Note: the PDK is modified. The flow below ran on ASAP7 with modified .lib files, in which the cells' delays, pin capacitances and power were randomly rescaled. The results are therefore not those of the original ASAP7. The other PDK files (.lef, .gds, wire RC) are unchanged.

==> src/rtl/alu_exec_pkg.sv <==
// rtl/alu_exec_pkg.sv - shared opcodes, FSM states and defaults for the EX-stage ALU
package alu_exec_pkg;

   localparam int ALU_WIDTH = 32;

   localparam logic [3:0] OP_ADD     = 4'b0000;
   localparam logic [3:0] OP_SUB     = 4'b0001;
   localparam logic [3:0] OP_MULT    = 4'b0010;
   localparam logic [3:0] OP_DIV     = 4'b0011;
   localparam logic [3:0] OP_AND     = 4'b0100;
   localparam logic [3:0] OP_OR      = 4'b0101;
   localparam logic [3:0] OP_NOR     = 4'b0110;
   localparam logic [3:0] OP_XOR     = 4'b0111;
   localparam logic [3:0] OP_BNE     = 4'b1000;
   localparam logic [3:0] OP_BGT     = 4'b1001;
   localparam logic [3:0] OP_BGE     = 4'b1010;
   localparam logic [3:0] OP_BLE     = 4'b1011;
   localparam logic [3:0] OP_INVALID = 4'b1111;

   typedef enum logic [1:0] {
      S_IDLE,
      S_ITER,
      S_FIX,
      S_DONE
   } state_t;

   function automatic logic is_muldiv(input logic [3:0] code);
      return (code == OP_MULT) || (code == OP_DIV);
   endfunction

endpackage

==> src/rtl/alu_exec_unit_if.sv <==
// rtl/alu_exec_unit_if.sv - request/response bundle between control unit and ALU
interface alu_exec_unit_if
   import alu_exec_pkg::*;
#(
   parameter int WIDTH = ALU_WIDTH
) ();
   logic             start;
   logic [3:0]       ALUctr;
   logic [WIDTH-1:0] A;
   logic [WIDTH-1:0] B;
   logic             busy;
   logic             done;
   logic [WIDTH-1:0] result;
   logic [WIDTH-1:0] hi;
   logic [WIDTH-1:0] lo;
   logic             taken;
   logic             ovf;
   logic             div0;
   logic             illegal;

   modport master (
      output start, ALUctr, A, B,
      input  busy, done, result, hi, lo, taken, ovf, div0, illegal
   );

   modport slave (
      input  start, ALUctr, A, B,
      output busy, done, result, hi, lo, taken, ovf, div0, illegal
   );
endinterface

==> src/rtl/muldiv_iter.sv <==
// rtl/muldiv_iter.sv - unsigned iterative multiply (shift-add) / divide (restoring)
module muldiv_iter #(
   parameter int WIDTH = 32,
   parameter int CW    = 6
) (
   input  logic               clk,
   input  logic               reset,
   input  logic               load,
   input  logic               step,
   input  logic               mode,
   input  logic [WIDTH-1:0]   a,
   input  logic [WIDTH-1:0]   b,
   output logic [CW-1:0]      count,
   output logic [2*WIDTH-1:0] acc
);
   logic             is_div;
   logic [WIDTH-1:0] operand;
   logic [WIDTH:0]   add_sum;
   logic [WIDTH:0]   rem_shift;
   logic [WIDTH-1:0] rem_sub;
   logic             rem_ge;

   // acc = {partial product, multiplier} for MULT, {remainder, quotient} for DIV
   assign add_sum   = {1'b0, acc[2*WIDTH-1:WIDTH]} + {1'b0, operand};
   assign rem_shift = acc[2*WIDTH-1:WIDTH-1];
   assign rem_ge    = rem_shift >= {1'b0, operand};
   assign rem_sub   = rem_shift[WIDTH-1:0] - operand;

   always_ff @(posedge clk) begin
      if (reset) begin
         acc     <= '0;
         count   <= '0;
         is_div  <= 1'b0;
         operand <= '0;
      end else if (load) begin
         acc     <= {{WIDTH{1'b0}}, a};
         operand <= b;
         is_div  <= mode;
         count   <= '0;
      end else if (step) begin
         count <= count + CW'(1);
         if (is_div) begin
            acc <= rem_ge ? {rem_sub, acc[WIDTH-2:0], 1'b1}
                          : {rem_shift[WIDTH-1:0], acc[WIDTH-2:0], 1'b0};
         end else begin
            acc <= acc[0] ? {add_sum, acc[WIDTH-1:1]} : {1'b0, acc[2*WIDTH-1:1]};
         end
      end
   end
endmodule

==> src/rtl/alu_exec_unit.sv <==
// rtl/alu_exec_unit.sv - EX-stage ALU: single-cycle ops plus iterative signed MULT/DIV
module alu_exec_unit
   import alu_exec_pkg::*;
#(
   parameter int WIDTH = ALU_WIDTH,
   parameter int ITER  = WIDTH
) (
   input  logic clk,
   input  logic reset,
   alu_exec_unit_if.slave bus
);
   localparam int CW  = $clog2(ITER + 1);
   localparam int MSB = WIDTH - 1;

   state_t             state;
   logic               is_div, sign_a, sign_b, b_zero;
   logic [WIDTH-1:0]   a_raw;
   logic               md_load, md_step;
   logic [CW-1:0]      md_count;
   logic [2*WIDTH-1:0] md_acc;
   logic [WIDTH-1:0]   a_abs, b_abs, sum, diff;
   logic [2*WIDTH-1:0] prod;
   logic [WIDTH-1:0]   quo, rem;
   logic [WIDTH-1:0]   sc_result;
   logic               sc_ovf, sc_taken, sc_illegal, sets_ovf, sets_taken;

   assign sum     = bus.A + bus.B;
   assign diff    = bus.A - bus.B;
   assign a_abs   = bus.A[MSB] ? -bus.A : bus.A;
   assign b_abs   = bus.B[MSB] ? -bus.B : bus.B;
   assign md_load = (state == S_IDLE) && bus.start && is_muldiv(bus.ALUctr);
   assign md_step = (state == S_ITER);

   muldiv_iter #(.WIDTH(WIDTH), .CW(CW)) u_muldiv (
      .clk   (clk),
      .reset (reset),
      .load  (md_load),
      .step  (md_step),
      .mode  (bus.ALUctr == OP_DIV),
      .a     (a_abs),
      .b     (b_abs),
      .count (md_count),
      .acc   (md_acc)
   );

   // Remainder follows the dividend's sign; quotient and product follow sign_a^sign_b
   assign prod = (sign_a ^ sign_b) ? -md_acc : md_acc;
   assign quo  = (sign_a ^ sign_b) ? -md_acc[WIDTH-1:0] : md_acc[WIDTH-1:0];
   assign rem  = sign_a ? -md_acc[2*WIDTH-1:WIDTH] : md_acc[2*WIDTH-1:WIDTH];

   always_comb begin
      sc_result  = '0;
      sc_ovf     = 1'b0;
      sc_taken   = 1'b0;
      sc_illegal = 1'b0;
      sets_ovf   = 1'b0;
      sets_taken = 1'b0;
      case (bus.ALUctr)
         OP_ADD: begin
            sc_result = sum;
            sc_ovf    = (bus.A[MSB] == bus.B[MSB]) && (sum[MSB] != bus.A[MSB]);
            sets_ovf  = 1'b1;
         end
         OP_SUB: begin
            sc_result = diff;
            sc_ovf    = (bus.A[MSB] != bus.B[MSB]) && (diff[MSB] != bus.A[MSB]);
            sets_ovf  = 1'b1;
         end
         OP_AND: sc_result = bus.A & bus.B;
         OP_OR:  sc_result = bus.A | bus.B;
         OP_NOR: sc_result = ~(bus.A | bus.B);
         OP_XOR: sc_result = bus.A ^ bus.B;
         OP_BNE, OP_BGT, OP_BGE, OP_BLE: begin
            sc_result  = diff;
            sets_taken = 1'b1;
            case (bus.ALUctr)
               OP_BNE:  sc_taken = bus.A != bus.B;
               OP_BGT:  sc_taken = $signed(bus.A) >  $signed(bus.B);
               OP_BGE:  sc_taken = $signed(bus.A) >= $signed(bus.B);
               default: sc_taken = $signed(bus.A) <= $signed(bus.B);
            endcase
         end
         OP_MULT, OP_DIV: sc_result = '0;
         default: sc_illegal = 1'b1;
      endcase
   end

   always_ff @(posedge clk) begin
      if (reset) begin
         state       <= S_IDLE;
         is_div      <= 1'b0;
         sign_a      <= 1'b0;
         sign_b      <= 1'b0;
         b_zero      <= 1'b0;
         a_raw       <= '0;
         bus.busy    <= 1'b0;
         bus.done    <= 1'b0;
         bus.result  <= '0;
         bus.hi      <= '0;
         bus.lo      <= '0;
         bus.taken   <= 1'b0;
         bus.ovf     <= 1'b0;
         bus.div0    <= 1'b0;
         bus.illegal <= 1'b0;
      end else begin
         case (state)
            S_IDLE: begin
               if (bus.start && is_muldiv(bus.ALUctr)) begin
                  is_div   <= (bus.ALUctr == OP_DIV);
                  sign_a   <= bus.A[MSB];
                  sign_b   <= bus.B[MSB];
                  b_zero   <= (bus.B == '0);
                  a_raw    <= bus.A;
                  bus.busy <= 1'b1;
                  state    <= S_ITER;
               end else if (bus.start) begin
                  bus.result  <= sc_result;
                  bus.illegal <= sc_illegal;
                  if (sets_ovf)   bus.ovf   <= sc_ovf;
                  if (sets_taken) bus.taken <= sc_taken;
                  bus.done    <= 1'b1;
                  state       <= S_DONE;
               end
            end
            S_ITER: begin
               if (md_count == CW'(ITER - 1)) state <= S_FIX;
            end
            S_FIX: begin
               if (is_div) begin
                  bus.hi     <= b_zero ? a_raw : rem;
                  bus.lo     <= b_zero ? {WIDTH{1'b1}} : quo;
                  bus.result <= b_zero ? {WIDTH{1'b1}} : quo;
                  bus.div0   <= b_zero;
               end else begin
                  bus.hi     <= prod[2*WIDTH-1:WIDTH];
                  bus.lo     <= prod[WIDTH-1:0];
                  bus.result <= prod[WIDTH-1:0];
               end
               bus.illegal <= 1'b0;
               bus.busy    <= 1'b0;
               bus.done    <= 1'b1;
               state       <= S_DONE;
            end
            S_DONE: begin
               bus.done <= 1'b0;
               state    <= S_IDLE;
            end
            default: state <= S_IDLE;
         endcase
      end
   end
endmodule

==> src/flat_wrapper.sv <==
// flat-port wrapper written by rule: the top's interface ports become plain ports
module alu_exec_unit_flat import alu_exec_pkg::*;
#(
   parameter int WIDTH = ALU_WIDTH,
   parameter int ITER  = WIDTH
)
  (clk, reset, bus_start, bus_ALUctr, bus_A, bus_B, bus_busy, bus_done, bus_result, bus_hi, bus_lo, bus_taken, bus_ovf, bus_div0, bus_illegal);
  alu_exec_unit_if #(.WIDTH(WIDTH)) bus_i ();
  input  logic clk;
  input  logic reset;
  input wire logic [$bits(bus_i.start)-1:0] bus_start;
  input wire logic [$bits(bus_i.ALUctr)-1:0] bus_ALUctr;
  input wire logic [$bits(bus_i.A)-1:0] bus_A;
  input wire logic [$bits(bus_i.B)-1:0] bus_B;
  output wire logic [$bits(bus_i.busy)-1:0] bus_busy;
  output wire logic [$bits(bus_i.done)-1:0] bus_done;
  output wire logic [$bits(bus_i.result)-1:0] bus_result;
  output wire logic [$bits(bus_i.hi)-1:0] bus_hi;
  output wire logic [$bits(bus_i.lo)-1:0] bus_lo;
  output wire logic [$bits(bus_i.taken)-1:0] bus_taken;
  output wire logic [$bits(bus_i.ovf)-1:0] bus_ovf;
  output wire logic [$bits(bus_i.div0)-1:0] bus_div0;
  output wire logic [$bits(bus_i.illegal)-1:0] bus_illegal;
  assign bus_i.start = bus_start;
  assign bus_i.ALUctr = bus_ALUctr;
  assign bus_i.A = bus_A;
  assign bus_i.B = bus_B;
  assign bus_busy = bus_i.busy;
  assign bus_done = bus_i.done;
  assign bus_result = bus_i.result;
  assign bus_hi = bus_i.hi;
  assign bus_lo = bus_i.lo;
  assign bus_taken = bus_i.taken;
  assign bus_ovf = bus_i.ovf;
  assign bus_div0 = bus_i.div0;
  assign bus_illegal = bus_i.illegal;
  alu_exec_unit #(.WIDTH(WIDTH), .ITER(ITER)) u_core (.clk(clk), .reset(reset), .bus(bus_i));
endmodule
==> config.mk <==
export PLATFORM = asap7
export DESIGN_NAME = alu_exec_unit_flat
export DESIGN_NICKNAME = d
export VERILOG_FILES = /design/src/rtl/alu_exec_pkg.sv /design/src/rtl/alu_exec_unit_if.sv /design/src/rtl/muldiv_iter.sv /design/src/rtl/alu_exec_unit.sv /design/src/flat_wrapper.sv
export SDC_FILE = /design/constraint.sdc
export NUM_CORES = 1
export LEC_CHECK = 0
export CORE_MARGIN = 1.5
export CORE_UTILIZATION = 40
export CORNER = TC
export CTS_CLUSTER_DIAMETER = 30
export DETAILED_ROUTE_END_ITERATION = 12
export DONT_BUFFER_PORTS = 1
export RECOVER_POWER = 100
export SYNTH_ARGS = -nofsm -noshare
export SYNTH_HDL_FRONTEND = slang
export SYNTH_HIERARCHICAL = 1
export SYNTH_MINIMUM_KEEP_SIZE = 0
export SYNTH_SLANG_ARGS = --single-unit
export TC_NLDM_LIB_FILES = /design/modified/asap7sc7p5t_AO_RVT_TT_nldm_211120.lib /design/modified/asap7sc7p5t_INVBUF_RVT_TT_nldm_220122.lib /design/modified/asap7sc7p5t_OA_RVT_TT_nldm_211120.lib /design/modified/asap7sc7p5t_SIMPLE_RVT_TT_nldm_211120.lib /design/modified/asap7sc7p5t_SEQ_RVT_TT_nldm_220123.lib
==> constraint.sdc <==
# times in ps, capacitances in fF
create_clock -name clk -period 1300 [get_ports clk]
set_input_delay 130 -clock clk [delete_from_list [all_inputs] [get_ports clk]]
set_output_delay 130 -clock clk [all_outputs]
set_load 0.5 [all_outputs]
==> asap7_excerpts/config.mk <==
# Excerpt of asap7/config.mk
# A value set with ?= is a default, which the design's own settings replace.
export DONT_USE_CELLS          = *x1p*_ASAP7* *xp*_ASAP7*
export DONT_USE_CELLS          += SDF* ICG*
export MIN_ROUTING_LAYER       ?= M2
export MIN_CLK_ROUTING_LAYER   ?= M4
export MAX_ROUTING_LAYER       ?= M7
==> asap7_excerpts/tech.lef <==
# Excerpt of asap7/lef/asap7_tech_1x_201209.lef
LAYER M1
  TYPE ROUTING ;
  DIRECTION VERTICAL ;
  PITCH 0.036 ;
  WIDTH 0.018 ;
END M1
LAYER M2
  TYPE ROUTING ;
  DIRECTION HORIZONTAL ;
  WIDTH 0.018 ;
  PITCH 0.045 0.036 ;
END M2
LAYER M3
  TYPE ROUTING ;
  DIRECTION VERTICAL ;
  PITCH 0.036 ;
  WIDTH 0.018 ;
END M3
LAYER M4
  TYPE ROUTING ;
  DIRECTION HORIZONTAL ;
  PITCH 0.048 ;
  WIDTH 0.024 ;
END M4
LAYER M5
  TYPE ROUTING ;
  DIRECTION VERTICAL ;
  PITCH 0.048 ;
  WIDTH 0.024 ;
END M5
LAYER M6
  TYPE ROUTING ;
  DIRECTION HORIZONTAL ;
  PITCH 0.064 ;
  WIDTH 0.032 ;
END M6
LAYER M7
  TYPE ROUTING ;
  DIRECTION VERTICAL ;
  PITCH 0.064 ;
  WIDTH 0.032 ;
  TYPE ROUTING ;
  DIRECTION VERTICAL ;
END M7
# Excerpt of asap7/lef/asap7sc7p5t_28_R_1x_220121a.lef
SITE asap7sc7p5t
  CLASS CORE ;
  SIZE 0.054 BY 0.270 ;
END asap7sc7p5t
==> asap7_excerpts/setRC.tcl <==
# Excerpt of asap7/setRC.tcl
# Resistance in kohm and capacitance in fF, per um of wire. Final timing uses extracted values instead.
set_layer_rc -layer M2 -resistance 4.62311E-02 -capacitance 1.84542E-01
set_layer_rc -layer M3 -resistance 3.63251E-02 -capacitance 1.53955E-01
set_layer_rc -layer M4 -resistance 2.03083E-02 -capacitance 1.89434E-01
set_layer_rc -layer M5 -resistance 1.93005E-02 -capacitance 1.71593E-01
set_layer_rc -layer M6 -resistance 1.18619E-02 -capacitance 1.76146E-01
set_layer_rc -layer M7 -resistance 1.25311E-02 -capacitance 1.47030E-01
set_wire_rc -signal -resistance 3.23151E-02 -capacitance 1.73323E-01
set_wire_rc -clock -resistance 5.13971E-02 -capacitance 1.44549E-01
==> asap7_excerpts/modified/cells.lib <==
/* Modified .lib (not the original ASAP7 values) */
/* An excerpt, not the whole library; the values are the modified ones that the flow read. Cells:
   for some kinds of gate, the type with the most total area after synthesis (run 1). It also covers
   part of the worst setup path after synthesis (run 1). Some of that path's arcs have their delay
   table, with only the index points near the path's slews and loads. Where several tables fit an
   arc's edges, the slowest sets its delay; tables that set no delay on this path are left out. The
   other tables are samples, cut to their first index points. All files have the units and
   conditions of the first. Other cells, attributes and tables are omitted. */
/* /design/modified/asap7sc7p5t_AO_RVT_TT_nldm_211120.lib (modified) */
library (asap7sc7p5t_AO_RVT_TT_nldm_211120) {
  delay_model : table_lookup;
  capacitive_load_unit (1,ff);
  leakage_power_unit : "1pW";
  time_unit : "1ps";
  voltage_unit : "1V";
  input_threshold_pct_fall : 50;
  input_threshold_pct_rise : 50;
  nom_voltage : 0.7;
  output_threshold_pct_fall : 50;
  output_threshold_pct_rise : 50;
  slew_lower_threshold_pct_fall : 10;
  slew_lower_threshold_pct_rise : 10;
  slew_upper_threshold_pct_fall : 90;
  slew_upper_threshold_pct_rise : 90;
  lu_table_template (delay_template_7x7_x1) {
    variable_1 : input_net_transition;
    variable_2 : total_output_net_capacitance;
  }
  cell (AO21x1_ASAP7_75t_R) {
    area : 0.08748;
    leakage_power () {
      value : 97.0664;
    }
    pin (Y) {
      direction : output;
      function : "(A1 * A2) + (B)";
      max_capacitance : 46.08;
      timing () {
        related_pin : "A1";
        timing_sense : positive_unate;
        timing_type : combinational;
        cell_rise (delay_template_7x7_x1) {
          index_1 ("5, 10");
          index_2 ("0.72, 1.44, 2.88");
          values ( \
            "17.3334, 20.7354, 26.9174", \
            "18.4851, 21.8855, 28.0618" \
          );
        }
      }
    }
    pin (A1) {
      direction : input;
      capacitance : 0.428139;
      rise_capacitance : 0.428139;
      fall_capacitance : 0.421559;
    }
    pin (A2) {
      direction : input;
      capacitance : 0.438915;
      rise_capacitance : 0.438915;
      fall_capacitance : 0.4386;
    }
    pin (B) {
      direction : input;
      capacitance : 0.439467;
      rise_capacitance : 0.434673;
      fall_capacitance : 0.439467;
    }
  }
}
/* /design/modified/asap7sc7p5t_INVBUF_RVT_TT_nldm_220122.lib (modified) */
library (asap7sc7p5t_INVBUF_RVT_TT_nldm_211120) {
  lu_table_template (delay_template_7x7_x1) {
    variable_1 : input_net_transition;
    variable_2 : total_output_net_capacitance;
  }
  cell (BUFx2_ASAP7_75t_R) {
    area : 0.0729;
    leakage_power () {
      value : 169.168;
    }
    pin (Y) {
      direction : output;
      function : "A";
      max_capacitance : 92.16;
      timing () {
        related_pin : "A";
        timing_sense : positive_unate;
        timing_type : combinational;
        cell_rise (delay_template_7x7_x1) {
          index_1 ("5, 10, 20");
          index_2 ("1.44, 2.88, 5.76");
          values ( \
            "15.4252, 18.4452, 23.8874", \
            "17.0444, 20.001, 25.5428", \
            "19.9869, 22.9635, 28.3816" \
          );
        }
      }
    }
    pin (A) {
      direction : input;
      capacitance : 0.416738;
      rise_capacitance : 0.416738;
      fall_capacitance : 0.416699;
    }
  }
  cell (INVx1_ASAP7_75t_R) {
    area : 0.04374;
    leakage_power () {
      value : 54.7399;
    }
    pin (Y) {
      direction : output;
      function : "!A";
      max_capacitance : 46.08;
      timing () {
        related_pin : "A";
        timing_sense : negative_unate;
        timing_type : combinational;
        cell_rise (delay_template_7x7_x1) {
          index_1 ("10, 20");
          index_2 ("0.72, 1.44");
          values ( \
            "11.0482, 14.7522", \
            "14.7234, 19.3911" \
          );
        }
      }
    }
    pin (A) {
      direction : input;
      capacitance : 0.477345;
      rise_capacitance : 0.477345;
      fall_capacitance : 0.477128;
    }
  }
}
/* /design/modified/asap7sc7p5t_OA_RVT_TT_nldm_211120.lib (modified) */
library (asap7sc7p5t_OA_RVT_TT_nldm_211120) {
  lu_table_template (delay_template_7x7_x1) {
    variable_1 : input_net_transition;
    variable_2 : total_output_net_capacitance;
  }
  power_lut_template (power_template_7x7_x1) {
    variable_1 : input_transition_time;
    variable_2 : total_output_net_capacitance;
  }
  cell (OA211x2_ASAP7_75t_R) {
    area : 0.11664;
    leakage_power () {
      value : 117.25;
    }
    pin (Y) {
      direction : output;
      function : "(A1 * B * C) + (A2 * B * C)";
      max_capacitance : 92.16;
      timing () {
        related_pin : "C";
        timing_sense : positive_unate;
        timing_type : combinational;
        when : "(A1 * A2 * B)";
        cell_fall (delay_template_7x7_x1) {
          index_1 ("10, 20");
          index_2 ("1.44, 2.88");
          values ( \
            "50.2423, 55.5443", \
            "54.7352, 60.0315" \
          );
        }
      }
      internal_power () {
        related_pin : "C";
        when : "(!A1 * A2 * B)";
        rise_power (power_template_7x7_x1) {
          index_1 ("5, 10");
          index_2 ("1.44, 2.88");
          values ( \
            "0.173328, 0.179022", \
            "0.171513, 0.177335" \
          );
        }
      }
    }
    pin (A1) {
      direction : input;
      capacitance : 0.483211;
      rise_capacitance : 0.478292;
      fall_capacitance : 0.483211;
    }
    pin (A2) {
      direction : input;
      capacitance : 0.511739;
      rise_capacitance : 0.511484;
      fall_capacitance : 0.511739;
    }
    pin (B) {
      direction : input;
      capacitance : 0.389874;
      rise_capacitance : 0.389874;
      fall_capacitance : 0.383674;
    }
    pin (C) {
      direction : input;
      capacitance : 0.400409;
      rise_capacitance : 0.400409;
      fall_capacitance : 0.391897;
    }
  }
}
/* /design/modified/asap7sc7p5t_SIMPLE_RVT_TT_nldm_211120.lib (modified) */
library (asap7sc7p5t_SIMPLE_RVT_TT_nldm_211120) {
  lu_table_template (delay_template_7x7_x1) {
    variable_1 : input_net_transition;
    variable_2 : total_output_net_capacitance;
  }
  power_lut_template (power_template_7x7_x1) {
    variable_1 : input_transition_time;
    variable_2 : total_output_net_capacitance;
  }
  cell (AND2x2_ASAP7_75t_R) {
    area : 0.08748;
    leakage_power () {
      value : 95.863;
    }
    pin (Y) {
      direction : output;
      function : "(A * B)";
      max_capacitance : 92.16;
      timing () {
        related_pin : "A";
        timing_sense : positive_unate;
        timing_type : combinational;
        cell_rise (delay_template_7x7_x1) {
          index_1 ("5, 10");
          index_2 ("1.44, 2.88, 5.76");
          values ( \
            "30.021, 35.5569, 45.1749", \
            "31.8924, 37.4116, 47.0666" \
          );
        }
      }
    }
    pin (A) {
      direction : input;
      capacitance : 0.396327;
      rise_capacitance : 0.396327;
      fall_capacitance : 0.385484;
    }
    pin (B) {
      direction : input;
      capacitance : 0.431584;
      rise_capacitance : 0.43134;
      fall_capacitance : 0.431584;
    }
  }
  cell (MAJx2_ASAP7_75t_R) {
    area : 0.13122;
    leakage_power () {
      value : 192.708;
    }
    pin (Y) {
      direction : output;
      function : "(A * B) + (A * C) + (B * C)";
      max_capacitance : 92.16;
      timing () {
        related_pin : "A";
        timing_sense : positive_unate;
        timing_type : combinational;
        cell_rise (delay_template_7x7_x1) {
          index_1 ("5, 10");
          index_2 ("1.44, 2.88, 5.76");
          values ( \
            "23.333, 27.4733, 34.5033", \
            "24.9213, 29.0534, 36.0831" \
          );
        }
      }
    }
    pin (A) {
      direction : input;
      capacitance : 0.460166;
      rise_capacitance : 0.459886;
      fall_capacitance : 0.460166;
    }
    pin (B) {
      direction : input;
      capacitance : 0.868337;
      rise_capacitance : 0.861453;
      fall_capacitance : 0.868337;
    }
    pin (C) {
      direction : input;
      capacitance : 0.738438;
      rise_capacitance : 0.738438;
      fall_capacitance : 0.737797;
    }
  }
  cell (NAND2x1_ASAP7_75t_R) {
    area : 0.08748;
    leakage_power () {
      value : 83.0243;
    }
    pin (Y) {
      direction : output;
      function : "(!A) + (!B)";
      max_capacitance : 46.08;
      timing () {
        related_pin : "B";
        timing_sense : negative_unate;
        timing_type : combinational;
        cell_fall (delay_template_7x7_x1) {
          index_1 ("5, 10, 20");
          index_2 ("0.72, 1.44, 2.88");
          values ( \
            "9.71823, 12.9031, 19.1036", \
            "12.1342, 15.309, 21.4776", \
            "15.2215, 19.5321, 26.4411" \
          );
        }
      }
    }
    pin (A) {
      direction : input;
      capacitance : 0.841656;
      rise_capacitance : 0.841656;
      fall_capacitance : 0.810875;
    }
    pin (B) {
      direction : input;
      capacitance : 0.841781;
      rise_capacitance : 0.840517;
      fall_capacitance : 0.841781;
    }
  }
  cell (NOR2x1_ASAP7_75t_R) {
    area : 0.08748;
    leakage_power () {
      value : 64.009;
    }
    pin (Y) {
      direction : output;
      function : "(!A * !B)";
      max_capacitance : 46.08;
      timing () {
        related_pin : "B";
        timing_sense : negative_unate;
        timing_type : combinational;
        cell_rise (delay_template_7x7_x1) {
          index_1 ("5, 10, 20, 40");
          index_2 ("0.72, 1.44, 2.88");
          values ( \
            "8.38433, 11.3862, 17.2051", \
            "9.90772, 12.984, 18.7398", \
            "12.5235, 16.1417, 22.0555", \
            "15.9891, 20.8222, 28.4178" \
          );
        }
      }
    }
    pin (A) {
      direction : input;
      capacitance : 0.801088;
      rise_capacitance : 0.770994;
      fall_capacitance : 0.801088;
    }
    pin (B) {
      direction : input;
      capacitance : 0.813744;
      rise_capacitance : 0.813744;
      fall_capacitance : 0.811768;
    }
  }
  cell (OR3x1_ASAP7_75t_R) {
    area : 0.08748;
    leakage_power () {
      value : 69.1505;
    }
    pin (Y) {
      direction : output;
      function : "(A) + (B) + (C)";
      max_capacitance : 46.08;
    }
    pin (A) {
      direction : input;
      capacitance : 0.609254;
      rise_capacitance : 0.609254;
      fall_capacitance : 0.607094;
    }
    pin (B) {
      direction : input;
      capacitance : 0.569654;
      rise_capacitance : 0.557995;
      fall_capacitance : 0.569654;
    }
    pin (C) {
      direction : input;
      capacitance : 0.569948;
      rise_capacitance : 0.557202;
      fall_capacitance : 0.569948;
    }
  }
  cell (OR5x1_ASAP7_75t_R) {
    area : 0.11664;
    pin (Y) {
      direction : output;
      function : "(A) + (B) + (C) + (D) + (E)";
      max_capacitance : 46.08;
      timing () {
        related_pin : "E";
        timing_sense : positive_unate;
        timing_type : combinational;
        cell_fall (delay_template_7x7_x1) {
          index_1 ("5, 10, 20, 40");
          index_2 ("1.44, 2.88, 5.76");
          values ( \
            "53.9847, 61.8082, 74.6228", \
            "55.1351, 63.0039, 75.8139", \
            "57.1762, 65.0385, 77.8465", \
            "60.68, 68.5312, 81.3376" \
          );
        }
      }
    }
    pin (A) {
      direction : input;
      capacitance : 0.532161;
      rise_capacitance : 0.532161;
      fall_capacitance : 0.530756;
    }
    pin (B) {
      direction : input;
      capacitance : 0.483757;
      rise_capacitance : 0.471901;
      fall_capacitance : 0.483757;
    }
    pin (C) {
      direction : input;
      capacitance : 0.482046;
      rise_capacitance : 0.46985;
      fall_capacitance : 0.482046;
    }
    pin (D) {
      direction : input;
      capacitance : 0.482695;
      rise_capacitance : 0.470752;
      fall_capacitance : 0.482695;
    }
    pin (E) {
      direction : input;
      capacitance : 0.521122;
      rise_capacitance : 0.508314;
      fall_capacitance : 0.521122;
    }
  }
  cell (XNOR2x2_ASAP7_75t_R) {
    area : 0.16038;
    leakage_power () {
      value : 208.153;
    }
    pin (Y) {
      direction : output;
      function : "(A * B) + (!A * !B)";
      max_capacitance : 92.16;
      timing () {
        related_pin : "A";
        timing_sense : positive_unate;
        timing_type : combinational;
        when : "B";
        cell_rise (delay_template_7x7_x1) {
          index_1 ("5, 10");
          index_2 ("1.44, 2.88, 5.76");
          values ( \
            "29.9411, 34.9941, 43.6717", \
            "31.5197, 36.5721, 45.2514" \
          );
        }
      }
      internal_power () {
        related_pin : "B";
        when : "!A";
        rise_power (power_template_7x7_x1) {
          index_1 ("5, 10, 20");
          index_2 ("1.44, 2.88");
          values ( \
            "0.450516, 0.457727", \
            "0.446873, 0.453785", \
            "0.44151, 0.448422" \
          );
        }
      }
    }
    pin (A) {
      direction : input;
      capacitance : 0.894843;
      rise_capacitance : 0.890922;
      fall_capacitance : 0.894843;
    }
    pin (B) {
      direction : input;
      capacitance : 0.86512;
      rise_capacitance : 0.86512;
      fall_capacitance : 0.768908;
    }
  }
}
/* /design/modified/asap7sc7p5t_SEQ_RVT_TT_nldm_220123.lib (modified) */
library (asap7sc7p5t_SEQ_RVT_TT_nldm_220123) {
  lu_table_template (delay_template_7x7) {
    variable_1 : input_net_transition;
    variable_2 : total_output_net_capacitance;
  }
  power_lut_template (passive_power_template_7x1) {
    variable_1 : input_transition_time;
  }
  cell (DFFHQNx1_ASAP7_75t_R) {
    area : 0.2916;
    leakage_power () {
      value : 229.737;
    }
    pin (QN) {
      direction : output;
      function : "IQN";
      max_capacitance : 46.08;
      timing () {
        related_pin : "CLK";
        timing_sense : non_unate;
        timing_type : rising_edge;
        cell_rise (delay_template_7x7) {
          index_1 ("5, 10, 20");
          index_2 ("0.72, 1.44, 2.88");
          values ( \
            "73.6104, 81.2608, 93.721", \
            "76.3197, 83.9788, 96.4416", \
            "81.4353, 89.0966, 101.558" \
          );
        }
      }
    }
    pin (CLK) {
      direction : input;
      capacitance : 0.507968;
      rise_capacitance : 0.50768;
      fall_capacitance : 0.507968;
      internal_power () {
        when : "(!D * !QN)";
        fall_power (passive_power_template_7x1) {
          index_1 ("5, 10, 20");
          values ( \
            "0.837802, 0.832791, 0.824179" \
          );
        }
      }
    }
    pin (D) {
      direction : input;
      capacitance : 0.59794;
      rise_capacitance : 0.59794;
      fall_capacitance : 0.594605;
    }
    ff (IQN,IQNN) {
      clocked_on : "CLK";
      next_state : "!D";
    }
  }
}
# results with the modified .lib
After elaboration in Yosys (flattened, before gate mapping)

Cells that the tools add are included.

Register bits: 243
Input bits: 71
Logic and storage cells: 126

Add/subtract/negate cells: 10
Order comparisons: 4
Eq/ne operators: 25
Muxes and demuxes: 36
Bitwise gates (word level): 6
Reduce and logical (&&, ||, !) cells: 25

Operator list:

| cell                                                 | number |
|---|---|
| two-way mux 32 bit                                   | 12 |
| two-way mux 64 bit                                   | 4 |
| case mux 32 bit (6 select lines)                     | 1 |
| negator 32 bit                                       | 4 |
| negator 64 bit                                       | 1 |
| case mux 32 bit (2 select lines)                     | 1 |
| subtractor 32 bit                                    | 2 |
| adder 32 x 32 -> 33 bit                              | 1 |
| >= comparator 33 x 32 -> 1 bit                       | 1 |
| adder 32 bit                                         | 1 |
| bitwise AND 32 bit                                   | 1 |
| >= comparator 32 bit                                 | 1 |
| greater-than comparator 32 bit                       | 1 |
| less-or-equal comparator 32 bit                      | 1 |
| logical NOT 32 bit                                   | 1 |
| inequality test 32 bit                               | 1 |
| NOT 32 bit                                           | 1 |
| OR 32 bit                                            | 1 |
| XOR 32 bit                                           | 1 |
| equality test 4 x 3 -> 1 bit (second input constant) | 4 |
| equality test 4 bit (second input constant)          | 4 |
| OR reduction 12 bit                                  | 1 |
| two-way mux 1 bit                                    | 9 |
| equality test 4 x 2 -> 1 bit (second input constant) | 2 |
| other kinds (27)                                     | 49 |

Depth between registers and ports, before layout

Gate-level depths: netlist (run 1).

Word-level depth: 6
Gate-level depth with buffers: 15
Depth with buffers taken out: 13

Cells and area by module

Netlist (run 1), hierarchy kept.

Modules (own cells, without submodules):

| module        | instances | cells an instance | area each (um2) | seq. area each (um2) |
|---|---|---|---|---|
| alu_exec_unit | 1         | 2142              | 241.037         | 40.532 |
| muldiv_iter   | 1         | 1377              | 162.611         | 30.035 |

Worst setup path after synthesis (run 1)

OpenSTA, ideal clock, no wires.

Kind: input -> register
From: in bus_A[4]
To: reg u_core.u_muldiv.acc[31]
Library setup time: 32.2 ps
Arrival time: 644.6 ps
Path slack: 623.2 ps
Stages: 13
Buffers on the path: 0
Cells stage by stage: OR5x1 OR5x1 OR3x1 OR4x1 OR4x1 OR2x2 OR5x1 OR3x1 OR4x1 INVx1 NAND2x1 OA211x2 NOR2x1

Cells in the longest elaborated chain, start to end: 3

RTL lines:

| element                | RTL line            | RTL |
|---|---|---|
| start: declaration     | flat_wrapper.sv:13  | `input wire logic [$bits(bus_i.A)-1:0] bus_A;` |
| negator 32 bit         | alu_exec_unit.sv:29 | `assign a_abs = bus.A[MSB] ? -bus.A : bus.A;` |
| two-way mux 32 bit     | alu_exec_unit.sv:29 |  |
| net u_core.a_abs[31]   | alu_exec_unit.sv:21 | `logic [WIDTH-1:0] a_abs, b_abs, sum, diff;` |
| two-way mux 32 bit     | muldiv_iter.sv:35   | `end else if (load) begin` |
| end signal: assignment | muldiv_iter.sv:36   | `acc <= {{WIDTH{1'b0}}, a};` |
| end signal: assignment | muldiv_iter.sv:43   | `acc <= rem_ge ? {rem_sub, acc[WIDTH-2:0], 1'b1}` |
| end signal: assignment | muldiv_iter.sv:46   | `acc <= acc[0] ? {add_sum, acc[WIDTH-1:1]} : {1'b0, acc[2*WIDTH-1:1]};` |
| end: declaration       | muldiv_iter.sv:14   | `output logic [2*WIDTH-1:0] acc` |

The timed path passes the listed nets, and every way through them passes these cells.
A chain may end at the register's enable or synchronous reset.

Worst setup path in the final report (run 1)

From: reg u_core.state[0]
To: reg u_core.u_muldiv.acc[0]

Cells in the longest elaborated chain, start to end: 4
Elaborated cells on any way between the ends: 6
Those cells by class: eq/ne (1); mux (1); reduce/logical (4)

RTL lines:

| element                                                  | RTL line             | RTL |
|---|---|---|
| start: declaration                                       | alu_exec_unit.sv:15  | `state_t state;` |
| start signal: assignment                                 | alu_exec_unit.sv:90  | `state <= S_IDLE;` |
| start signal: assignment                                 | alu_exec_unit.sv:115 | `state <= S_ITER;` |
| start signal: assignment                                 | alu_exec_unit.sv:122 | `state <= S_DONE;` |
| logical NOT 2 bit (*)                                    | alu_exec_unit.sv:31  | `assign md_load = (state == S_IDLE) && bus.start && is_muldiv(bus.ALUctr);` |
| logical AND 1 bit (*) (2 in a row)                       | alu_exec_unit.sv:31  |  |
| net u_core.md_load                                       | alu_exec_unit.sv:18  | `logic md_load, md_step;` |
| two-way mux 32 bit or nonzero test 2 bit (tied branches) | --                   |  |

Mark *: on every way through the listed nets, which the timed path passes. The rest lies on a longest branch.

The excerpt's cells in the synthesized netlist (run 1)

Instances and area:

| library cell                  | number | area of all instances (um2) |
|---|---|---|
| DFFHQNx1                      | 242    | 70.567 |
| XNOR2x2                       | 245    | 39.293 |
| OA211x2                       | 279    | 32.543 |
| AND2x2                        | 300    | 26.244 |
| AO21x1                        | 271    | 23.707 |
| NAND2x1                       | 241    | 21.083 |
| BUFx2                         | 277    | 20.193 |
| OR3x1                         | 180    | 15.746 |
| INVx1                         | 314    | 13.734 |
| MAJx2                         | 76     | 9.973 |
| NOR2x1                        | 89     | 7.786 |
| OR5x1                         | 20     | 2.333 |
| types not in the excerpt (39) | 985    | 120.445 |
| total                         | 3519   | 403.647 |

Cell delays on the worst setup path before layout (run 1)

OpenSTA, ideal clock, no wires.

Kind: input -> register
Input arrival: 130.0 ps

Arcs:

| library cell | timing arc | edges        | slew at the input (ps) | fanout | load (fF) | arc delay (ps) |
|---|---|---|---|---|---|---|
| OR5x1        | E -> Y     | fall -> fall | 0.0                    | 4      | 2.47      | 58.4 |
| OR5x1        | E -> Y     | fall -> fall | 31.0                   | 3      | 1.58      | 59.9 |
| OR3x1        | C -> Y     | fall -> fall | 24.5                   | 4      | 2.16      | 41.7 |
| OR4x1        | D -> Y     | fall -> fall | 23.3                   | 5      | 2.67      | 53.8 |
| OR4x1        | C -> Y     | fall -> fall | 29.5                   | 2      | 0.97      | 45.7 |
| OR2x2        | B -> Y     | fall -> fall | 17.1                   | 6      | 3.18      | 32.9 |
| OR5x1        | D -> Y     | fall -> fall | 18.4                   | 3      | 1.58      | 57.0 |
| OR3x1        | C -> Y     | fall -> fall | 24.4                   | 3      | 1.59      | 39.1 |
| OR4x1        | D -> Y     | fall -> fall | 19.3                   | 1      | 0.48      | 41.1 |
| INVx1        | A -> Y     | fall -> rise | 13.4                   | 1      | 0.84      | 13.0 |
| NAND2x1      | B -> Y     | rise -> fall | 14.8                   | 1      | 0.39      | 11.9 |
| OA211x2      | C -> Y     | fall -> fall | 12.4                   | 1      | 0.81      | 49.0 |
| NOR2x1       | B -> Y     | fall -> rise | 17.5                   | 1      | 0.60      | 11.3 |

Arrival time: 644.6 ps
Data required time: 1267.8 ps
Path slack: 623.2 ps

# results with the modified .lib
==> out/qor.csv, run 1 <==
metric,value,unit
"Clk pin slew, worst setup/hold paths",14,ps
post-synth net total,3594,
Sinks on Clock Net,242,
fill count,5245,
Worst-Margin Slew,377.4,ps
crit start category,flip-flop,
VDD IR max,1503,uV
P&R area growth vs syn,-1.232,%
detailed-route via count,32380,
clk root buf,BUFx8,
nets,3330,
Hold Startpoint,reset,
first-pass GRT wire length,17.26,mm
Fin. Hold Viols,0,
starting density of the core,40.24,%
WL/cell,3.453,um
CTS tree,built,
failing checks,slew limit,
most frequent cells in the layout,"INVx1, AND2x2, OA211x2",
RSZ-0062 raised after global routing,false,
Site Rows,117,
Tcrit/Tclk final,67.09,%
RR Endpoint,u_core/u_muldiv/acc[0],
sequential cell area,70.61,um^2
total track usage,11.65,%
first drt pass iteration count,5,
"commonest non-fill, non-tap cell in the layout",INVx1,
DRT antenna net count,0,
Die Span X,34.77,um
crit-path cells,BUFx2 -> AND4x1 -> NAND2x1 -> INVx1 -> INVx4 -> NAND2x1 -> AO21x1 -> AO21x1 -> OA211x2 -> NOR2x1,
R2R Setup Slk,428,ps
Max Buffers Root-to-Sink,3,
via-per-instance ratio,9.093,
I/O Buffers,0,
DR iter-0 viols,876,
maxcap violations,0,
"Top FF cell, synth",DFFHQNx1,
hold endpoint,u_core/b_zero,
#FFs+latches synth,242,
sequential share of power,36.9,%
total grt overflow,0,
Slew HR,-17.94,%
Logic pwr share,40.4,%
Slowest cell on crit path,INVx4,
io pins,173,
final setup TNS,0,ps
leakage,307.5,nW
Die H,34.77,um
switching share of power,29.09,%
Crit Path Category,reg2reg,
Tmin final,872.1,ps
Post-synth ARST share,0,%
CP required,1368,ps
H-Tree Depth,1,
Netlist Area Pre-Place,403.6,um^2
Post-CTS Repair Setup Buffers,0,
number of gates resized after CTS,0,
WL final,12.30,mm
Syn. warnings,34,
final worst slack,427.9,ps
Internal Power,0.7312,mW
Post-CTS Hold Fix Bufs,0,
fin util,39.75,%
routability cong.,0.6233,
clk_skew,7.784,ps
DP HPWL,9.506,mm
run status,"finished, violations left",
sw power,0.3001,mW
setup violators final,0,
cell depth of the worst flop-to-flop path,10,
min-delay worst type,in2reg,
Core ar.,0.001003,mm^2
die area,0.001209,mm^2
share of cells above drive strength 1,43.54,%
worst path arrival time,940,ps
antenna fix cells,0,
largest net degree at the start of global routing,99,
Max Clk Rate,1.147,GHz
Post-route DRC,0,
CP Capture Type,flip-flop,
register area share after synthesis,17.48,%
multi-input logic area,293.5,um^2
Cell Pwr Density,2587,mW/mm^2
Yosys cell types,51,
average size of a mapped cell,0.1147,um^2
"worst slack, placed",544.0,ps
number of global-route vias before repair,26840,
clock share of power,22.8,%
max incr delay on CP,208,ps
CTS Buf Count,19,
reg2reg start,u_core/state[0],
max-slew violation count,38,
clock latency at the later pin of the worst-skew pair,79,ps
Hold Crit Depth,1,
Crit Path Max Fanout,98,
Synth Instances,3519,
-- cell usage after synthesis (all sizes together) (20+ instances only) --
| cell type | count | area [um^2] |
|---|---|---|
| AND2 | 300 | 26.24 |
| AO22 | 22 | 2.887 |
| INV | 328 | 14.55 |
| BUF | 317 | 25.00 |
| AOI21 | 62 | 7.232 |
| AO21 | 271 | 23.71 |
| OR5 | 20 | 2.333 |
| AOI211 | 31 | 5.424 |
| AND4 | 30 | 3.106 |
| AO32 | 22 | 2.566 |
| NAND2 | 241 | 21.08 |
| OR4 | 41 | 4.184 |
| OR3 | 180 | 15.75 |
| XOR2 | 99 | 15.94 |
| OA211 | 279 | 32.54 |
| AO221 | 62 | 9.040 |
| NOR2 | 89 | 7.786 |
| DFFHQN | 242 | 70.57 |
| AND3 | 89 | 7.786 |
| OR2 | 82 | 7.232 |
| XNOR2 | 250 | 40.17 |
| MAJ | 80 | 10.56 |
| OAI21 | 64 | 7.465 |
| OA21 | 214 | 21.84 |
-- power by group through the flow --
| stage | logic (mW) | registers, mW | clock network, mW |
|---|---|---|---|
| global route | 0.431 | 0.381 | 0.242 |
| global placement | 0.411 | 0.389 | 0 |
| floorplan | 0.397 | 0.377 | 0 |
| detailed placement | 0.412 | 0.389 | 0 |
| finish | 0.417 | 0.380 | 0.235 |
| CTS | 0.413 | 0.380 | 0.235 |
-- state kept, by name, indices dropped and copies added, names as in the netlist, 2 cells and up --
name / count
u_core/u_muldiv/acc: 64
u_core/bus.hi: 32
u_core/u_muldiv/count: 6
u_core/state: 2
u_core/a_raw: 31
u_core/bus.result: 32
u_core/u_muldiv/operand: 32
u_core/bus.lo: 32
-- stage by stage --
| stage | area [um^2] | total power, mW | hold slack [ps] | std cells |
|---|---|---|---|---|
| floorplan | 403.6 | 0.7741 | 73.13 | 3519 |
| global placement | 390.1 | 0.8004 | 75.22 | 3527 |
| detailed placement | 390.1 | 0.8011 | 76.11 | 3527 |
| CTS | 398.8 | 1.028 | 39.93 | 3561 |
| global route | 398.7 | 1.054 | 39.69 | 3561 |
| finish | 398.7 | 1.032 | 46.06 | 3561 |
-- area by class of cell --
| class | count | share of cell area (%) |
|---|---|---|
| multi-input combinational | 2632 | 73.62 |
| sequential | 242 | 17.71 |
| inverter | 328 | 3.672 |
| tap | 293 | 2.143 |
| clock buffer | 25 | 1.788 |
| timing repair buffer | 32 | 0.6693 |
| clock inverter | 9 | 0.3913 |
-- worst max-delay path by stage --
stage | startpoint | to | slack (ps) | depth (start not counted)
detailed placement | bus_ALUctr[3] | u_core/u_muldiv/acc[0] | 544 | 10
global route | u_core/state[0] | u_core/u_muldiv/acc[0] | 398 | 10
CTS | u_core/u_muldiv/acc[33] | u_core/u_muldiv/acc[61] | 594 | 12
floorplan | bus_A[4] | u_core/u_muldiv/acc[31] | 623 | 13
global placement | bus_ALUctr[3] | u_core/u_muldiv/acc[0] | 551 | 10
finish | u_core/state[0] | u_core/u_muldiv/acc[0] | 428 | 10
-- critical path: cells and delay by family, from the launching register on --
family,cells,cell delay [ps]
buf+inv,3,435
simple gates,4,244
compound gates,3,81
flops,1,76
-- metal layers --
metal	wire (um)	track usage [%]	up-vias	part of all wire (%)
M7	6	0	-	0.049
M6	5	0	2	0.041
M5	470	2.431	6	3.8
M4	1295	2.600	265	11
M3	5931	23.88	2369	48
M2	4587	27.46	18060	37
M1	-	-	11680	-
-- logic make-up after synthesis --
group,Yosys count,synth area share (%)
simple gates,1097,24.57
fa+ha+maj,84,2.817
xor+xnor,349,13.90
compound gates,1102,31.44
buf+inv,645,9.800
flops,242,17.48
No activity file was read; power rests on OpenSTA's default activity.
==> run 2: changes to the inputs <==
==> constraint.sdc (replaced) <==
# times in ps, capacitances in fF
create_clock -name clk -period 790 [get_ports clk]
set_input_delay 79 -clock clk [delete_from_list [all_inputs] [get_ports clk]]
set_output_delay 79 -clock clk [all_outputs]
set_load 0.5 [all_outputs]
# results with the modified .lib
==> out/qor.csv, run 2 (synthesis gave the netlist of run 1 again) <==
metric,value,unit
run status,"finished, violations left",
failing checks,slew limit,
max-slew violation count,47,
DR iter-0 viols,959,
leakage,321.4,nW
final cell count without fillers,3626,
clock latency at the later pin of the worst-skew pair,79,ps
crit start category,flip-flop,
H-Tree Depth,1,
first drt pass iteration count,4,
crit-path cells,INVx1 -> OR4x1 -> OR3x1 -> OR5x1 -> OR3x1 -> OR4x1 -> AND2x2 -> XNOR2x2 -> AO21x1 -> OA211x2 -> AOI211x1,
clk root buf,BUFx8,
setup violators final,0,
sequential cell area,70.61,um^2
Slowest cell on crit path,DFFHQNx1,
CTS Buf Count,19,
io pins,173,
Cell Pwr Density,4267,mW/mm^2
max incr delay on CP,135,ps
Crit Path Max Fanout,10,
antenna fix cells,0,
CP required,837,ps
Tot Pwr,1.727,mW
detailed-route via count,32550,
routability cong.,0.6111,
multi-input logic area,293.5,um^2
Tcrit/Tclk final,87.19,%
Max Clk Rate,1.452,GHz
worst path arrival time,736,ps
DRT antenna net count,0,
most frequent cells in the layout,"INVx1, AND2x2, OA211x2",
"worst slack, placed",116.8,ps
number of gates resized after CTS,0,
largest reg by FF count,u_core/u_muldiv/acc,
"commonest non-fill, non-tap cell in the layout",INVx1,
Post-route DRC,0,
Post-CTS Repair Setup Buffers,0,
RSZ-0062 raised after global routing,false,
first-pass GRT wire length,17.32,mm
via-per-instance ratio,8.976,
VDD IR max,2387,uV
Fin. Hold Viols,0,
WL final,12.34,mm
final worst slack,101.2,ps
"Clk pin slew, worst setup/hold paths",14,ps
Site Rows,117,
I/O Buffers,0,
Tmin final,688.8,ps
Die H,34.77,um
largest net degree at the start of global routing,74,
Worst-Margin Slew,495.7,ps
clk_skew,7.883,ps
Sinks on Clock Net,242,
CTS tree,built,
Crit Path Category,reg2reg,
nets,3395,
Slew HR,-54.91,%
maxcap violations,0,
WL/cell,3.402,um
CP Capture Type,flip-flop,
Max Buffers Root-to-Sink,3,
Die Span X,34.77,um
share of cells above drive strength 1,44.61,%
min-delay worst type,in2reg,
number of global-route vias before repair,27260,
total track usage,11.68,%
final setup TNS,0,ps
starting density of the core,40.24,%
fill count,5185,
P&R area growth vs syn,0.2492,%
DP HPWL,9.687,mm
Core ar.,0.001003,mm^2
max FFs per register,64,
placed insts,3589,
die area,0.001209,mm^2
total grt overflow,0,
## run 2: what timing repair did
| item | in CTS | in global routing |
|---|---|---|
| setup endpoints to repair | 0 | 0 |
| endpoints found under the hold margin | 26 | 0 |
| hold buffers | 3 | 0 |
## run 2: power breakdown
| part | total (mW) | internal (mW) | switching, mW |
|---|---|---|---|
| registers | 0.616 | 0.595 | 0.0211 |
| clock network | 0.400 | 0.248 | 0.152 |
| logic | 0.711 | 0.386 | 0.324 |
| total | 1.73 | 1.23 | 0.497 |
## run 2: per-layer routing
layer | up-vias | wire length [um] | global-route usage (%)
M1 | 11800 | - | -
M7 | - | 0 | 0
M2 | 18420 | 4621 | 26.92
M4 | 219 | 1174 | 2.552
M3 | 2098 | 6161 | 24.82
M5 | 2 | 380 | 1.990
M6 | 0 | 0 | 0
## run 2: cell type report
type / instances / area share [%]
Clock buffer: 26 / 1.881
Clock inverter: 8 / 0.3711
Inverter: 328 / 3.607
Multi-Input combinational cell: 2632 / 72.54
Sequential cell: 242 / 17.45
Tap cell: 293 / 2.111
Timing Repair Buffer: 97 / 2.043
## run 2: path summary, 6_finish.rpt
kind	cells after the start	start	end	slack [ps]
min	2	reset	u_core/bus.result[14]	13
max reg2reg	11	u_core/u_muldiv/acc[44]	u_core/bus.hi[30]	101
max	11	u_core/u_muldiv/acc[44]	u_core/bus.hi[30]	101
min reg2reg	1	u_core/bus.lo[7]	u_core/bus.lo[7]	76
## run 2: metrics by stage
step           hold WS, ps  area, um^2  util (%)
2_1_floorplan        71.59       403.6         -
3_3_place_gp         76.20       395.7     39.45
3_5_place_dp         76.41       395.7     39.45
4_1_cts              2.312       405.0     40.38
5_1_grt              7.280       404.7     40.34
6_report             13.26       404.7     40.34
## run 2: worst max-delay path, delay by kind of cell, from the launching register on
family          cells  cell delay (ps)
xor+xnor            1               36
buf+inv             1               85
simple gates        6              315
compound gates      3               83
flops               1              135
==> run 3: changes to the inputs <==
--- a/config.mk
+++ b/config.mk
@@ -5,6 +5,7 @@
 export SDC_FILE = /design/constraint.sdc
 export NUM_CORES = 1
 export LEC_CHECK = 0
+export ABC_CLOCK_PERIOD_IN_PS = 570
 export CORE_MARGIN = 1.5
 export CORE_UTILIZATION = 40
 export CORNER = TC
==> constraint.sdc (replaced) <==
# times in ps, capacitances in fF
create_clock -name clk -period 570 [get_ports clk]
set_input_delay 57 -clock clk [delete_from_list [all_inputs] [get_ports clk]]
set_output_delay 57 -clock clk [all_outputs]
set_load 0.5 [all_outputs]
# results with the modified .lib
==> out/qor.csv, run 3 (synthesis gave the netlist of run 1 again) <==
metric,value,unit
Crit Path Max Fanout,23,
die area,0.001209,mm^2
final cell count without fillers,3784,
Max Buffers Root-to-Sink,3,
antenna fix cells,0,
io pins,173,
Fin. Hold Viols,0,
Site Rows,117,
fin util,41.83,%
run status,"finished, violations left",
largest net degree at the start of global routing,98,
worst hold slack,9.902,ps
maxcap violations,0,
Cell Pwr Density,5777,mW/mm^2
Worst-Margin Slew,329.5,ps
crit start category,flip-flop,
Max Clk Rate,1.792,GHz
wl on M2,4.781,mm
most frequent cells in the layout,"INVx1, AND2x2, OA211x2",
Crit Path Category,reg2reg,
CP Capture Type,flip-flop,
CP required,636,ps
routability cong.,0.6379,
"Clk pin slew, worst setup/hold paths",13,ps
final setup TNS,0,ps
leakage,354.2,nW
CTS Buf Count,20,
via-per-instance ratio,8.825,
crit-path cells,BUFx6f -> XNOR2x2 -> AND2x2 -> OR3x1 -> AND3x1 -> AO211x2 -> OA211x2 -> AO21x1 -> BUFx6f -> AND4x1 -> OR4x1 -> OA211x2,
first-pass GRT wire length,18.22,mm
DRT antenna net count,0,
Die Span X,34.77,um
failing checks,slew limit,
H-Tree Depth,1,
Sinks on Clock Net,242,
final instance area,419.5,um^2
"commonest non-fill, non-tap cell in the layout",INVx1,
Die H,34.77,um
final worst slack,12.02,ps
Tcrit/Tclk final,97.89,%
Post-route DRC,0,
min-delay worst type,in2reg,
total grt overflow,0,
clock latency at the later pin of the worst-skew pair,80,ps
largest reg by FF count,u_core/u_muldiv/acc,
P&R area growth vs syn,3.937,%
CTS tree,built,
Core ar.,0.001003,mm^2
nets,3553,
max incr delay on CP,81,ps
clk_skew,7.314,ps
I/O Buffers,0,
DP HPWL,10.02,mm
WL/cell,3.441,um
clk root buf,BUFx8,
setup violators final,0,
M3 Wirelength,6.222,mm
Post-DP Area,406.7,um^2
fill count,5204,
Tot Pwr,2.424,mW
total track usage,12.38,%
share of cells above drive strength 1,47.29,%
max-slew violation count,34,
detailed-route via count,33390,
routed wl M4,1.484,mm
number of global-route vias before repair,27770,
DR iter-0 viols,921,
first drt pass iteration count,6,
placed insts,3699,
WL final,13.02,mm
Slew HR,-2.980,%
max FFs per register,64,
starting density of the core,40.24,%
"worst slack, placed",-3.392,ps
worst path arrival time,624,ps
Tmin final,558.0,ps
VDD IR max,3045,uV
Slowest cell on crit path,DFFHQNx1,
==> run 3: cell types whose count changed in the layout (fill, tap and decap cells not counted), sizes merged <==
cell / delta
CKINVDC: +3
INV: +1
BUF: +154
==> run 3: final timing paths <==
kind                            slack, ps                  startpoint                 endpoint  depth (start not counted)
worst max register to register         12  u_core/u_muldiv/operand[7]  u_core/u_muldiv/acc[43]                         12
worst min-delay path                   10                       reset    u_core/bus.result[29]                          3
worst min register to register         76           u_core/bus.lo[18]        u_core/bus.lo[18]                          1
worst max-delay path                   12  u_core/u_muldiv/operand[7]  u_core/u_muldiv/acc[43]                         12
==> run 3: final cells by class <==
class | instances | area [um^2] | area share (%)
multi-input combinational | 2632 | 293.5 | 69.97
tap | 293 | 8.544 | 2.036
sequential | 242 | 70.61 | 16.83
clock buffer | 23 | 6.736 | 1.606
inverter | 328 | 14.73 | 3.510
timing repair buffer | 254 | 22.66 | 5.401
clock inverter | 12 | 2.726 | 0.6499
==> run 3: report_power, final <==
part	internal (mW)	switching [mW]	leakage [nW]
Combinational	0.572	0.470	285
Sequential	0.824	0.0211	53.9
Clock	0.312	0.224	15.4
Total	1.71	0.715	354
==> run 3: metal layers <==
metal / vias up / track usage, % / share of wire [%]
M7: - / 0 / 0
M2: 18610 / 28.88 / 37
M6: 0 / 0 / 0
M5: 2 / 2.764 / 4.1
M4: 260 / 3.363 / 11
M3: 2400 / 25.04 / 48
M1: 12120 / - / -
==> run 3: timing repair <==
item	4_1_cts	5_1_grt
endpoints found under the hold margin	84	0
gates resized for setup	0	3
setup buffers	0	12
hold buffers	38	0
setup endpoints to repair	0	14
==> run 3: worst max-delay path: cells and delay by family, from the launching register on <==
kind / cells / cell delay, ps
DFF: 1 / 81
buffers and inverters: 2 / 46
xor gates and xnor gates: 1 / 54
and+or+nand+nor: 5 / 197
AOI/OAI and AO/OA: 4 / 158
